**src/rtl/data_mem_loader_if.sv**
```systemverilog
// Byte-stream ingress and data-memory write port of the loader.
interface data_mem_loader_if #(
    parameter int DATA_WIDTH    = 20,
    parameter int ADDRESS_WIDTH = 8
);
    logic [7:0]               in_data;
    logic                     in_valid;
    logic                     in_ready;
    logic                     mem_write_en;
    logic [ADDRESS_WIDTH-1:0] mem_addr;
    logic [DATA_WIDTH-1:0]    mem_write_data;

    modport master (
        output in_data,
        output in_valid,
        input  in_ready,
        input  mem_write_en,
        input  mem_addr,
        input  mem_write_data
    );

    modport slave (
        input  in_data,
        input  in_valid,
        output in_ready,
        output mem_write_en,
        output mem_addr,
        output mem_write_data
    );
endinterface

```
**src/rtl/data_mem_loader.sv**
```systemverilog
// Streams a little-endian byte image into the data memory,
// three bytes per word, holding the CPU until the load is done.
module data_mem_loader #(
    parameter int DATA_WIDTH    = 20,
    parameter int ADDRESS_WIDTH = 8,
    parameter int MEM_SIZE      = 256
) (
    input  logic                     clk,
    input  logic                     rst,
    input  logic                     start,
    input  logic                     abort,
    input  logic [ADDRESS_WIDTH-1:0] start_addr,
    input  logic [ADDRESS_WIDTH:0]   load_count,
    data_mem_loader_if.slave         bus,
    output logic                     cpu_hold,
    output logic                     busy,
    output logic                     done,
    output logic                     error
);
    localparam int CW      = ADDRESS_WIDTH + 1;
    localparam int HI_BITS = DATA_WIDTH - 16;
    localparam logic [CW-1:0] MEM_WORDS = CW'(MEM_SIZE);

    typedef enum logic [2:0] {
        IDLE, BYTE0, BYTE1, BYTE2, WRITE, DONE
    } state_t;

    state_t                   state;
    state_t                   state_nxt;
    logic [ADDRESS_WIDTH-1:0] addr_cnt;
    logic [CW-1:0]            remaining;
    logic [7:0]               byte0;
    logic [7:0]               byte1;
    logic [7:0]               hi_bits;
    logic                     start_ok;
    logic                     xfer;

    assign start_ok = start && !abort
                   && (state == IDLE || state == DONE);
    assign xfer     = bus.in_valid && bus.in_ready && !abort;
    assign hi_bits  = bus.in_data >> HI_BITS;

    assign bus.in_ready     = (state == BYTE0) || (state == BYTE1)
                           || (state == BYTE2);
    assign bus.mem_write_en = (state == WRITE);
    assign busy             = bus.in_ready || bus.mem_write_en;
    assign cpu_hold         = busy;
    assign done             = (state == DONE);

    always_ff @(posedge clk or negedge rst) begin
        if (!rst) state <= IDLE;
        else      state <= state_nxt;
    end

    always_comb begin
        state_nxt = state;
        unique case (state)
            IDLE, DONE: begin
                if (start_ok)
                    state_nxt = (load_count == '0) ? DONE : BYTE0;
            end
            BYTE0: begin
                if (abort)     state_nxt = IDLE;
                else if (xfer) state_nxt = BYTE1;
            end
            BYTE1: begin
                if (abort)     state_nxt = IDLE;
                else if (xfer) state_nxt = BYTE2;
            end
            BYTE2: begin
                if (abort)     state_nxt = IDLE;
                else if (xfer) state_nxt = WRITE;
            end
            WRITE: begin
                if (abort)                    state_nxt = IDLE;
                else if (remaining == CW'(1)) state_nxt = DONE;
                else                          state_nxt = BYTE0;
            end
            default: state_nxt = IDLE;
        endcase
    end

    always_ff @(posedge clk or negedge rst) begin
        if (!rst) begin
            addr_cnt           <= '0;
            remaining          <= '0;
            byte0              <= '0;
            byte1              <= '0;
            error              <= 1'b0;
            bus.mem_addr       <= '0;
            bus.mem_write_data <= '0;
        end else begin
            if (start_ok) begin
                addr_cnt  <= start_addr;
                remaining <= (load_count > MEM_WORDS) ? MEM_WORDS
                                                      : load_count;
                error     <= (load_count > MEM_WORDS);
            end
            if (xfer && state == BYTE0) byte0 <= bus.in_data;
            if (xfer && state == BYTE1) byte1 <= bus.in_data;
            // Word and address are captured so they hold after the strobe.
            if (xfer && state == BYTE2) begin
                bus.mem_addr       <= addr_cnt;
                bus.mem_write_data <= {bus.in_data[DATA_WIDTH-17:0],
                                       byte1, byte0};
                if (hi_bits != 8'd0) error <= 1'b1;
            end
            if (state == WRITE) begin
                addr_cnt  <= addr_cnt + ADDRESS_WIDTH'(1);
                remaining <= remaining - CW'(1);
            end
        end
    end
endmodule

```
**src/flat_wrapper.sv**
```systemverilog
// flat-port wrapper written by rule: the top's interface ports become plain ports
module data_mem_loader_flat 
#(
    parameter int DATA_WIDTH    = 20,
    parameter int ADDRESS_WIDTH = 8,
    parameter int MEM_SIZE      = 256
)
  (clk, rst, start, abort, start_addr, load_count, cpu_hold, busy, done, error, bus_in_data, bus_in_valid, bus_in_ready, bus_mem_write_en, bus_mem_addr, bus_mem_write_data);
  data_mem_loader_if #(.DATA_WIDTH(DATA_WIDTH), .ADDRESS_WIDTH(ADDRESS_WIDTH)) bus_i ();
  input  logic clk;
  input  logic rst;
  input  logic start;
  input  logic abort;
  input  logic [ADDRESS_WIDTH-1:0] start_addr;
  input  logic [ADDRESS_WIDTH:0] load_count;
  output logic cpu_hold;
  output logic busy;
  output logic done;
  output logic error;
  input wire logic [$bits(bus_i.in_data)-1:0] bus_in_data;
  input wire logic [$bits(bus_i.in_valid)-1:0] bus_in_valid;
  output wire logic [$bits(bus_i.in_ready)-1:0] bus_in_ready;
  output wire logic [$bits(bus_i.mem_write_en)-1:0] bus_mem_write_en;
  output wire logic [$bits(bus_i.mem_addr)-1:0] bus_mem_addr;
  output wire logic [$bits(bus_i.mem_write_data)-1:0] bus_mem_write_data;
  assign bus_i.in_data = bus_in_data;
  assign bus_i.in_valid = bus_in_valid;
  assign bus_in_ready = bus_i.in_ready;
  assign bus_mem_write_en = bus_i.mem_write_en;
  assign bus_mem_addr = bus_i.mem_addr;
  assign bus_mem_write_data = bus_i.mem_write_data;
  data_mem_loader #(.DATA_WIDTH(DATA_WIDTH), .ADDRESS_WIDTH(ADDRESS_WIDTH), .MEM_SIZE(MEM_SIZE)) u_core (.clk(clk), .rst(rst), .start(start), .abort(abort), .start_addr(start_addr), .load_count(load_count), .bus(bus_i), .cpu_hold(cpu_hold), .busy(busy), .done(done), .error(error));
endmodule
```
**config.mk**
```make
export PLATFORM = ihp-sg13g2
export DESIGN_NAME = data_mem_loader_flat
export DESIGN_NICKNAME = d
export VERILOG_FILES = /design/src/rtl/data_mem_loader_if.sv /design/src/rtl/data_mem_loader.sv /design/src/flat_wrapper.sv
export SDC_FILE = /design/constraint.sdc
export NUM_CORES = 1
export LEC_CHECK = 0
export BUFFER_PORTS_ARGS = -buffer_cell sg13g2_buf_2
export CAP_MARGIN = 20
export CORE_MARGIN = 25
export CORE_UTILIZATION = 35
export CTS_BUF_LIST = sg13g2_buf_2
export CTS_CLUSTER_SIZE = 5
export DETAILED_ROUTE_END_ITERATION = 8
export HOLD_SLACK_MARGIN = 0.12
export PLACE_DENSITY = 0.64
export SLEW_MARGIN = 20
export SYNTH_ARGS = -nofsm -noshare
export SYNTH_HDL_FRONTEND = slang
export SYNTH_SLANG_ARGS = --single-unit
```
**constraint.sdc**
```tcl
create_clock -name clk -period 2.8 [get_ports clk]
set_clock_uncertainty 0.2 [all_clocks]
set_input_delay 0.14 -clock clk [delete_from_list [all_inputs] [get_ports clk]]
set_output_delay 0.14 -clock clk [all_outputs]
set_load 0.05 [all_outputs]
```
==> metrics.yaml, run 1 <==
period_minus_slack_ns: 2.306
slew-limit-headroom_pct: 74.39
fmax_mhz: 433.6
synth_compound_gate_area_share_pct: 6.691
dr_wl_metal3_um: 5533
syn-mean-instance-area_um2: 20.63
root_buffer: "buf_2"
fin_util_pct: 47.10
grt_first_pass_wirelength_um: 17730
crit_path_end: "u_core.error"
final_antenna_net_count: 0
syn-instance-count: 268
grt-ovfl-total: 0
boundaryPins: 64
startpoint: "u_core.state[2]"
drv_fanout: 1
wirelength_um: 11320
p_per_area_nw_per_um2: 507.8
gp_congestion: 0.5444
start_util_pct: 36.62
ys_seq_elements: 65
start_kind: "register"
clk_latency_ns: 0.31
yosys.area_share.simple_pct: 16.41
hold_path_class: "register to register"
synth_nets: 298
cts_tree: "built"
setup_tns_ns: 0
slew_viol_final: 0
drive_above_1_share_pct: 20.81
power.leakage_nw: 543.9
areaGrowthSynthToFinish_pct: 28.62
yosys.cell_types.count: 34
synth_comb_area_leader: "simple AND/OR/NAND/NOR gates"
synth_seq_area_share_pct: 57.60
firstDrtPassIters: 4
wl_metal2_um: 5660
via_per_inst: 5.895
worst_ep_required_time_ns: 2.80
status: "complete, but fails checks"
cts_setup_buffers: 0
worst_pin_slew_ns: 0.6421
crit_path_end_kind: "register"
drv_cap: 0
antenna_found_initial: 0
dieArea_um2: 30860
drc_errors: 0
port_buffers: 63
wl_per_cell_um: 27.08
violations: "max-fanout violations"
hpwlAfterDp_um: 8381
clkTransAtPathRegs_ns: 0.07
die-width_um: 175.7
vias: 2464
cts.sinks: 65
grt_pass1_vias: 2655
nNetsFinal: 435
critPathMaxFanout: 7
drt_iter0_markers: 123
diodes: 0
cts_resized: 0
final_common_cell: "buf_2"
path_class: "register to register"
clk_path_buf_depth: 2
grt.total_usage_pct: 5.026
grt_max_degree: 17
critical_path_arrival_ns: 2.31
finalHoldViolations: 0
htree_levels: 4
synthXorXnorAreaFrac_pct: 1.050
yosys_most_used_dff: "dfrbpq_1"
topRoutingLayerUsed: "Metal4"
fin_total_pwr_mw: 3.611
rr_startpoint: "u_core.state[2]"
route.metal4.wl_um: 125
rr_worst_depth: 9
tap_cells: 0
core_um2: 15100
r2r_end: "u_core.error"
cts_buffers: 17
period_share_pct: 82.37
rsz0062_at_grt: "no"
dieHeight_um: 175.7
ys_warn_count: 1
synthMuxAreaShare_pct: 13.78
rrSetupSlack_ns: 0.49
cts_hold_buf: 48
setup_viol: 0
layout_common_cells: "buf_2, dfrbpq_1, dlygate4sd3_1"
rows: 32
irDropWorstVdd_uv: 5568
syn_area_um2: 5528
==> routing by layer <==
layer,global-route usage [%],vias up
Metal1,-,1298
Metal2,11.57,1130
Metal3,8.809,36
Metal4,0,0
Metal5,0,-
==> critical path: stages (launching register included) <==
cell	delay [ns]
dfrbpq_1	0.26
buf_1	0.17
xor2_1	0.15
nor3_2	0.19
buf_1	0.17
buf_1	0.16
nand3b_1	0.10
dlygate4sd3_1	0.40
nand3_1	0.05
dlygate4sd3_1	0.36
==> registers in the layout, summed over array words and instances, names as in the netlist <==
name,count
u_core.addr_cnt,8
u_core.bus.mem_addr,8
u_core.bus.mem_write_data,20
u_core.byte0,8
u_core.byte1,8
u_core.error,1
u_core.remaining,9
u_core.state,3
==> cells in the mapped netlist (all sizes together) (7+ instances only) <==
cell     n  area [um^2]
nor4    10        130.6
o21ai   13        117.9
a22oi    7        75.94
nand2   19        141.5
nor3     9        88.91
buf     15        168.7
inv     14        78.02
nand3   11        99.79
dfrbpq  65         3184
nor2    12        94.35
a21oi   10        90.72
mux2    42        762.0
==> where the power goes <==
part | internal, mW | total (mW) | switching, mW
Combinational | 0.531 | 1.26 | 0.729
Clock | 0.134 | 0.355 | 0.221
Sequential | 1.81 | 2.00 | 0.182
==> through the flow <==
stage                     std cells  cell area [um^2]  hold slack [ns]  setup WS (ns)
final                           418              7111           0.1227         0.4937
after global routing            418              7111           0.1311         0.3792
after CTS                       418              7111           0.1202         0.5388
after detailed placement        338              6091          0.08249          1.186
after global placement          338              6091          0.07489          1.216
after floorplan                 268              5528          0.03701          1.349
==> how the worst min path moves through the flow <==
stage                                 start                            end  slack (ns)  cells after the start
6_report       u_core.bus.mem_write_data[8]   u_core.bus.mem_write_data[8]        0.12                      1
5_1_grt                     u_core.byte0[6]   u_core.bus.mem_write_data[6]        0.13                      1
4_1_cts                     u_core.byte1[6]  u_core.bus.mem_write_data[14]        0.12                      1
3_5_place_dp         u_core.bus.mem_addr[5]         u_core.bus.mem_addr[5]        0.08                      2
3_3_place_gp         u_core.bus.mem_addr[3]         u_core.bus.mem_addr[3]        0.07                      2
2_1_floorplan                           rst             u_core.addr_cnt[0]        0.04                      0
==> cell families after synthesis <==
kind of cell    after synthesis
compound gates               36
mux                          42
simple gates                 92
xor+xnor                      4
buf+inv                      29
flops                        65
==> final cells by class <==
cell class	count	area, um^2
Clock buffer	17	154.2
Clock inverter	15	81.65
Sequential cell	65	3184
Timing Repair Buffer	133	1515
Fill cell	879	7985
Inverter	14	78.02
Multi-Input combinational cell	174	2097
No activity file was read; power rests on OpenSTA's default activity.
==> run 2, diff against run 1 <==
--- a/config.mk
+++ b/config.mk
@@ -13,7 +13,7 @@
 export CTS_CLUSTER_SIZE = 5
 export DETAILED_ROUTE_END_ITERATION = 8
 export HOLD_SLACK_MARGIN = 0.12
-export PLACE_DENSITY = 0.64
+export PLACE_DENSITY = 0.67
 export SLEW_MARGIN = 20
 export SYNTH_ARGS = -nofsm -noshare
 export SYNTH_HDL_FRONTEND = slang
==> constraint.sdc (replaced) <==
create_clock -name clk -period 1.9 [get_ports clk]
set_clock_uncertainty 0.2 [all_clocks]
set_input_delay 0.095 -clock clk [delete_from_list [all_inputs] [get_ports clk]]
set_output_delay 0.095 -clock clk [all_outputs]
set_load 0.05 [all_outputs]
==> metrics.yaml, run 2 (synthesized netlist as in run 1, its figures left out) <==
slew_viol_final: 0  # unchanged
path_class: "register to register"  # unchanged
hold_path_class: "register to register"  # unchanged
pwr-share-seq_pct: 54.6  # was 55.3%
root_buffer: "buf_2"  # unchanged
fmax_mhz: 553.6  # was 433.6 MHz
fin_area_um2: 7388  # was 7111 um^2
period_minus_slack_ns: 1.806  # was 2.306 ns
start_kind: "register"  # unchanged
p_per_area_nw_per_um2: 727.9  # was 507.8 nW/um^2
die-width_um: 175.7  # unchanged
status: "complete, but fails checks"  # unchanged
worst_pin_slew_ns: 0.2955  # was 0.6421 ns
use_metal2_pct: 12.32  # was 11.57%
p_sw_share_pct: 31.40  # was 31.35%
layout_common_cells: "buf_2, dfrbpq_1, dlygate4sd3_1"  # unchanged
final_common_cell: "buf_2"  # unchanged
grt.total_usage_pct: 5.184  # was 5.026%
drive_above_1_share_pct: 20.68  # was 20.81%
power.leakage_nw: 535.7  # was 543.9 nW
wirelength_um: 11860  # was 11320 um
dp_cells: 343  # was 338
fin_total_pwr_mw: 5.378  # was 3.611 mW
drv_fanout: 1  # unchanged
grt-ovfl-total: 0  # unchanged
fin_cells: 440  # was 418
start_util_pct: 36.62  # unchanged
via_per_inst: 5.852  # was 5.895
violations: "max-fanout violations"  # unchanged
fin_util_pct: 48.94  # was 47.10%
vias: 2575  # was 2464
worst_ep_required_time_ns: 1.90  # was 2.80 ns
cts.sinks: 65  # unchanged
drv_cap: 0  # unchanged
clkTransAtPathRegs_ns: 0.07  # about the same
dieHeight_um: 175.7  # unchanged
slew-limit-headroom_pct: 88.21  # was 74.39%
comb_power_share_pct: 35.7  # was 34.9%
hpwlAfterDp_um: 8289  # was 8381 um
clk_latency_ns: 0.32  # was 0.31 ns
tap_cells: 0  # unchanged
period_share_pct: 95.07  # was 82.37%
cts_buffers: 17  # unchanged
core_um2: 15100  # unchanged
cts_tree: "built"  # unchanged
nNetsFinal: 457  # was 435
boundaryPins: 64  # unchanged
p_sw_mw: 1.689  # was 1.132 mW
areaGrowthSynthToFinish_pct: 33.64  # was 28.62%
critical_path_arrival_ns: 1.81  # was 2.31 ns
gp_congestion: 0.5600  # was 0.5444
rows: 32  # unchanged
clk_path_buf_depth: 2  # unchanged
use_metal3_pct: 8.786  # was 8.809%
dieArea_um2: 30860  # unchanged
p_clk_share_pct: 9.7  # was 9.8%
crit_path_end_kind: "register"  # unchanged
setup_tns_ns: 0  # unchanged
critPathMaxFanout: 8  # was 7
grt_max_degree: 17  # unchanged
antenna_found_initial: 0  # unchanged
p_int_mw: 3.689  # was 2.479 mW
wl_per_cell_um: 26.95  # was 27.08 um
drt_iter0_markers: 215  # was 123
hold_ws_ns: 0.1184  # was 0.1227 ns
rsz0062_at_grt: "no"  # unchanged
drc_errors: 0  # unchanged
final_antenna_net_count: 0  # unchanged
largest_register: "u_core.bus.mem_write_data"  # unchanged
irDropWorstVdd_uv: 6933  # was 5568 uV
placed_area_um2: 6129  # was 6091 um^2
largest_reg_flops: 20  # unchanged
timing.final.ws_setup_ns: 0.09364  # was 0.4937 ns
diodes: 0  # unchanged
top_regs: "u_core.bus.mem_write_data (20), u_core.remaining (9)"  # unchanged
top_usage_layer: "Metal2"  # unchanged
use_metal4_pct: 0  # unchanged
place_ws_ns: 0.3699  # was 1.186 ns
grt_pass1_vias: 2617  # was 2655
grt_first_pass_wirelength_um: 17960  # was 17730 um
setup_viol: 0  # unchanged
firstDrtPassIters: 5  # was 4
finalHoldViolations: 0  # unchanged
htree_levels: 4  # unchanged
port_buffers: 63  # unchanged
[run 2: cell types whose count changed in the layout (fill, tap and decap cells not counted)]
cell	change
buf_1	+7
buf_4	+2
buf_2	+2
dlygate4sd3_1	+11
[run 2: final timing paths]
check / start / end / slack, ns / cells past startpoint
setup / recovery: u_core.state[1] / u_core.addr_cnt[6] / 0.09 / 7
hold / removal: u_core.byte0[4] / u_core.bus.mem_write_data[4] / 0.12 / 1
setup reg to reg: u_core.state[1] / u_core.addr_cnt[6] / 0.09 / 7
hold reg to reg: u_core.byte0[4] / u_core.bus.mem_write_data[4] / 0.12 / 1
max in group asynchronous: rst / u_core.bus.mem_addr[6] / 0.42 / 5
min in group asynchronous: rst / u_core.remaining[7] / 0.55 / 3
[run 2: layout make-up]
class / instances / area (um^2)
sequential: 65 / 3184
fill: 848 / 7708
clock buffer: 17 / 154.2
clock inverter: 15 / 81.65
inverter: 14 / 78.02
multi-input combinational: 174 / 2097
timing repair buffer: 155 / 1793
[run 2: power groups by stage]
stage | Combinational [mW] | Sequential (mW) | Clock (mW)
after floorplan | 0.888 | 3.28 | 0
after global placement | 1.66 | 2.96 | 0
after detailed placement | 1.68 | 2.97 | 0
after CTS | 1.89 | 2.94 | 0.547
after global routing | 2.07 | 2.99 | 0.615
final | 1.92 | 2.94 | 0.522
[run 2: metal layers]
layer | vias up | routed length [um]
Metal1 | 1349 | -
Metal2 | 1169 | 5941
Metal3 | 55 | 5601
Metal4 | 2 | 295
Metal5 | - | 18
[run 2: critical path: stages (launching register included)]
cell           delay [ns]
dfrbpq_1             0.23
buf_1                0.16
nor2_2               0.11
buf_2                0.16
and4_1               0.21
nand2_1              0.07
a221oi_1             0.14
dlygate4sd3_1        0.40
[run 2: repair_timing]
| item | 4_1_cts | 5_1_grt |
|---|---|---|
| setup endpoints to repair | 0 | 5 |
| setup buffers | 0 | 6 |
| resized for setup | 0 | 1 |
| hold buffers | 52 | 7 |
| endpoints found under the hold margin | 73 | 14 |
==> run 3, diff against run 2 <==
--- a/config.mk
+++ b/config.mk
@@ -13,6 +13,7 @@
 export CTS_CLUSTER_SIZE = 5
 export DETAILED_ROUTE_END_ITERATION = 8
 export HOLD_SLACK_MARGIN = 0.12
+export MAX_ROUTING_LAYER = Metal4
 export PLACE_DENSITY = 0.67
 export SLEW_MARGIN = 20
 export SYNTH_ARGS = -nofsm -noshare
==> metrics.yaml, run 3 (synthesized netlist as in run 1, its figures left out) <==
final_antenna_net_count: 0  # unchanged
route.metal4.wl_um: 202  # was 295 um
grt.total_usage_pct: 7.205  # was 5.184%
rr_worst_depth: 7  # unchanged
grt-ovfl-total: 0  # unchanged
grt_first_pass_wirelength_um: 18050  # was 17960 um
cts_buffers: 17  # unchanged
layout_common_cells: "buf_2, dfrbpq_1, dlygate4sd3_1"  # unchanged
top_regs: "u_core.bus.mem_write_data (20), u_core.remaining (9)"  # unchanged
rr_startpoint: "u_core.state[1]"  # unchanged
worstHoldPathCells: 1  # unchanged
slew-limit-headroom_pct: 88.23  # was 88.21%
drc_errors: 0  # unchanged
drv_cap: 0  # unchanged
rrSetupSlack_ns: 0.09  # about the same
clk_latency_ns: 0.32  # about the same
rows: 32  # unchanged
vias: 2580  # was 2575
p_per_area_nw_per_um2: 728.7  # was 727.9 nW/um^2
dieHeight_um: 175.7  # unchanged
irDropWorstVdd_uv: 6855  # was 6933 uV
dieArea_um2: 30860  # unchanged
drt_iter0_markers: 147  # was 215
start_util_pct: 36.62  # unchanged
path_class: "register to register"  # unchanged
dr_wl_metal3_um: 5622  # was 5601 um
wl_per_cell_um: 27.07  # was 26.95 um
startpoint: "u_core.state[1]"  # unchanged
grt_pass1_vias: 2621  # was 2617
drv_fanout: 1  # unchanged
final_common_cell: "buf_2"  # unchanged
crit_path_end_kind: "register"  # unchanged
setup_tns_ns: 0  # unchanged
htree_levels: 4  # unchanged
antenna_found_initial: 0  # unchanged
fmax_mhz: 552.8  # was 553.6 MHz
setup_viol: 0  # unchanged
drive_above_1_share_pct: 20.41  # was 20.68%
cts_tree: "built"  # unchanged
via_per_inst: 5.850  # was 5.852
core_um2: 15100  # unchanged
clkTransAtPathRegs_ns: 0.07  # about the same
gp_congestion: 0.6982  # was 0.5600
p_sw_mw: 1.697  # was 1.689 mW
finalHoldViolations: 0  # unchanged
p_int_mw: 3.687  # was 3.689 mW
port_buffers: 63  # unchanged
tap_cells: 0  # unchanged
critical_path_arrival_ns: 1.81  # about the same
boundaryPins: 64  # unchanged
largest_register: "u_core.bus.mem_write_data"  # unchanged
worst_ep_required_time_ns: 1.90  # about the same
slew_viol_final: 0  # unchanged
hpwlAfterDp_um: 8289  # unchanged
firstDrtPassIters: 4  # was 5
diodes: 0  # unchanged
p_clk_share_pct: 9.8  # was 9.7%
largest_reg_flops: 20  # unchanged
period_minus_slack_ns: 1.809  # was 1.806 ns
clk_path_buf_depth: 2  # unchanged
pwr-share-seq_pct: 54.6  # about the same
crit_path_end: "u_core.addr_cnt[6]"  # unchanged
critPathMaxFanout: 8  # unchanged
start_kind: "register"  # unchanged
grt_max_degree: 17  # unchanged
comb_power_share_pct: 35.6  # was 35.7%
worst_pin_slew_ns: 0.2951  # was 0.2955 ns
hold_path_class: "register to register"  # unchanged
period_share_pct: 95.21  # was 95.07%
root_buffer: "buf_2"  # unchanged
r2r_end: "u_core.addr_cnt[6]"  # unchanged
die-width_um: 175.7  # unchanged
power.leakage_nw: 535.6  # was 535.7 nW
p_sw_share_pct: 31.51  # was 31.40%
areaGrowthSynthToFinish_pct: 33.64  # unchanged
wl_metal2_um: 6112  # was 5941 um
nNetsFinal: 458  # was 457
violations: "max-fanout violations"  # unchanged
cts.sinks: 65  # unchanged
hold_ws_ns: 0.1197  # was 0.1184 ns
wirelength_um: 11940  # was 11860 um
status: "complete, but fails checks"  # unchanged
run 3: cell types whose count changed in the layout (fill, tap and decap cells not counted):
cell   previous run  this run
buf_1            29        31
buf_4             2         1
run 3: final cells by class:
class / count / area [um^2]
clock buffers: 17 / 154.2
clock inverters: 15 / 81.65
fillers: 847 / 7708
inverters: 14 / 78.02
multi-input cells: 174 / 2097
flip-flops and latches: 65 / 3184
repair buffers: 156 / 1793
run 3: per-layer routing:
metal | vias to the layer above | GRT usage, % | part of all wire, %
Metal3 | 47 | 8.775 | 47
Metal5 | - | - | 0
Metal1 | 1349 | - | -
Metal4 | 0 | 0 | 1.7
Metal2 | 1184 | 12.39 | 51
run 3: power groups by stage:
stage | Sequential [mW] | Combinational [mW] | Clock [mW]
2_1_floorplan | 3.28 | 0.888 | 0
3_3_place_gp | 2.96 | 1.66 | 0
3_5_place_dp | 2.97 | 1.68 | 0
4_1_cts | 2.94 | 1.89 | 0.547
5_1_grt | 2.99 | 2.07 | 0.615
6_report | 2.94 | 1.92 | 0.526
run 3: how the worst min path moves through the flow:
stage | startpoint | endpoint | slack [ns]
floorplan | rst | u_core.addr_cnt[0] | -0.008
global placement | u_core.bus.mem_addr[2] | u_core.bus.mem_addr[2] | 0.07
detailed placement | start_addr[2] | u_core.addr_cnt[2] | 0.08
CTS | u_core.addr_cnt[7] | u_core.addr_cnt[7] | 0.12
global route | bus_in_data[7] | u_core.byte0[7] | 0.12
finish | u_core.byte0[4] | u_core.bus.mem_write_data[4] | 0.12
run 3: worst max-delay path: stages, from the launching register on:
cell           delay [ns]
dfrbpq_1             0.23
buf_1                0.16
nor2_2               0.11
buf_2                0.16
and4_1               0.21
nand2_1              0.07
a221oi_1             0.14
dlygate4sd3_1        0.41
run 3: repair_timing:
action	CTS	global route
hold endpoints to repair	73	14
endpoints found under the setup margin	0	5
resized for setup	0	1
setup buffers	0	7
hold buffers	52	7
run 3: through the flow:
stage	util, %	power (mW)	std cells	instance area [um^2]	setup slack [ns]
floorplan	-	4.164	268	5528	0.4935
global placement	40.60	4.619	343	6129	0.4107
detailed placement	40.60	4.654	343	6129	0.3699
CTS	47.79	5.384	427	7214	0.03526
global route	48.94	5.673	441	7388	-0.01463
finish	48.94	5.384	441	7388	0.09110
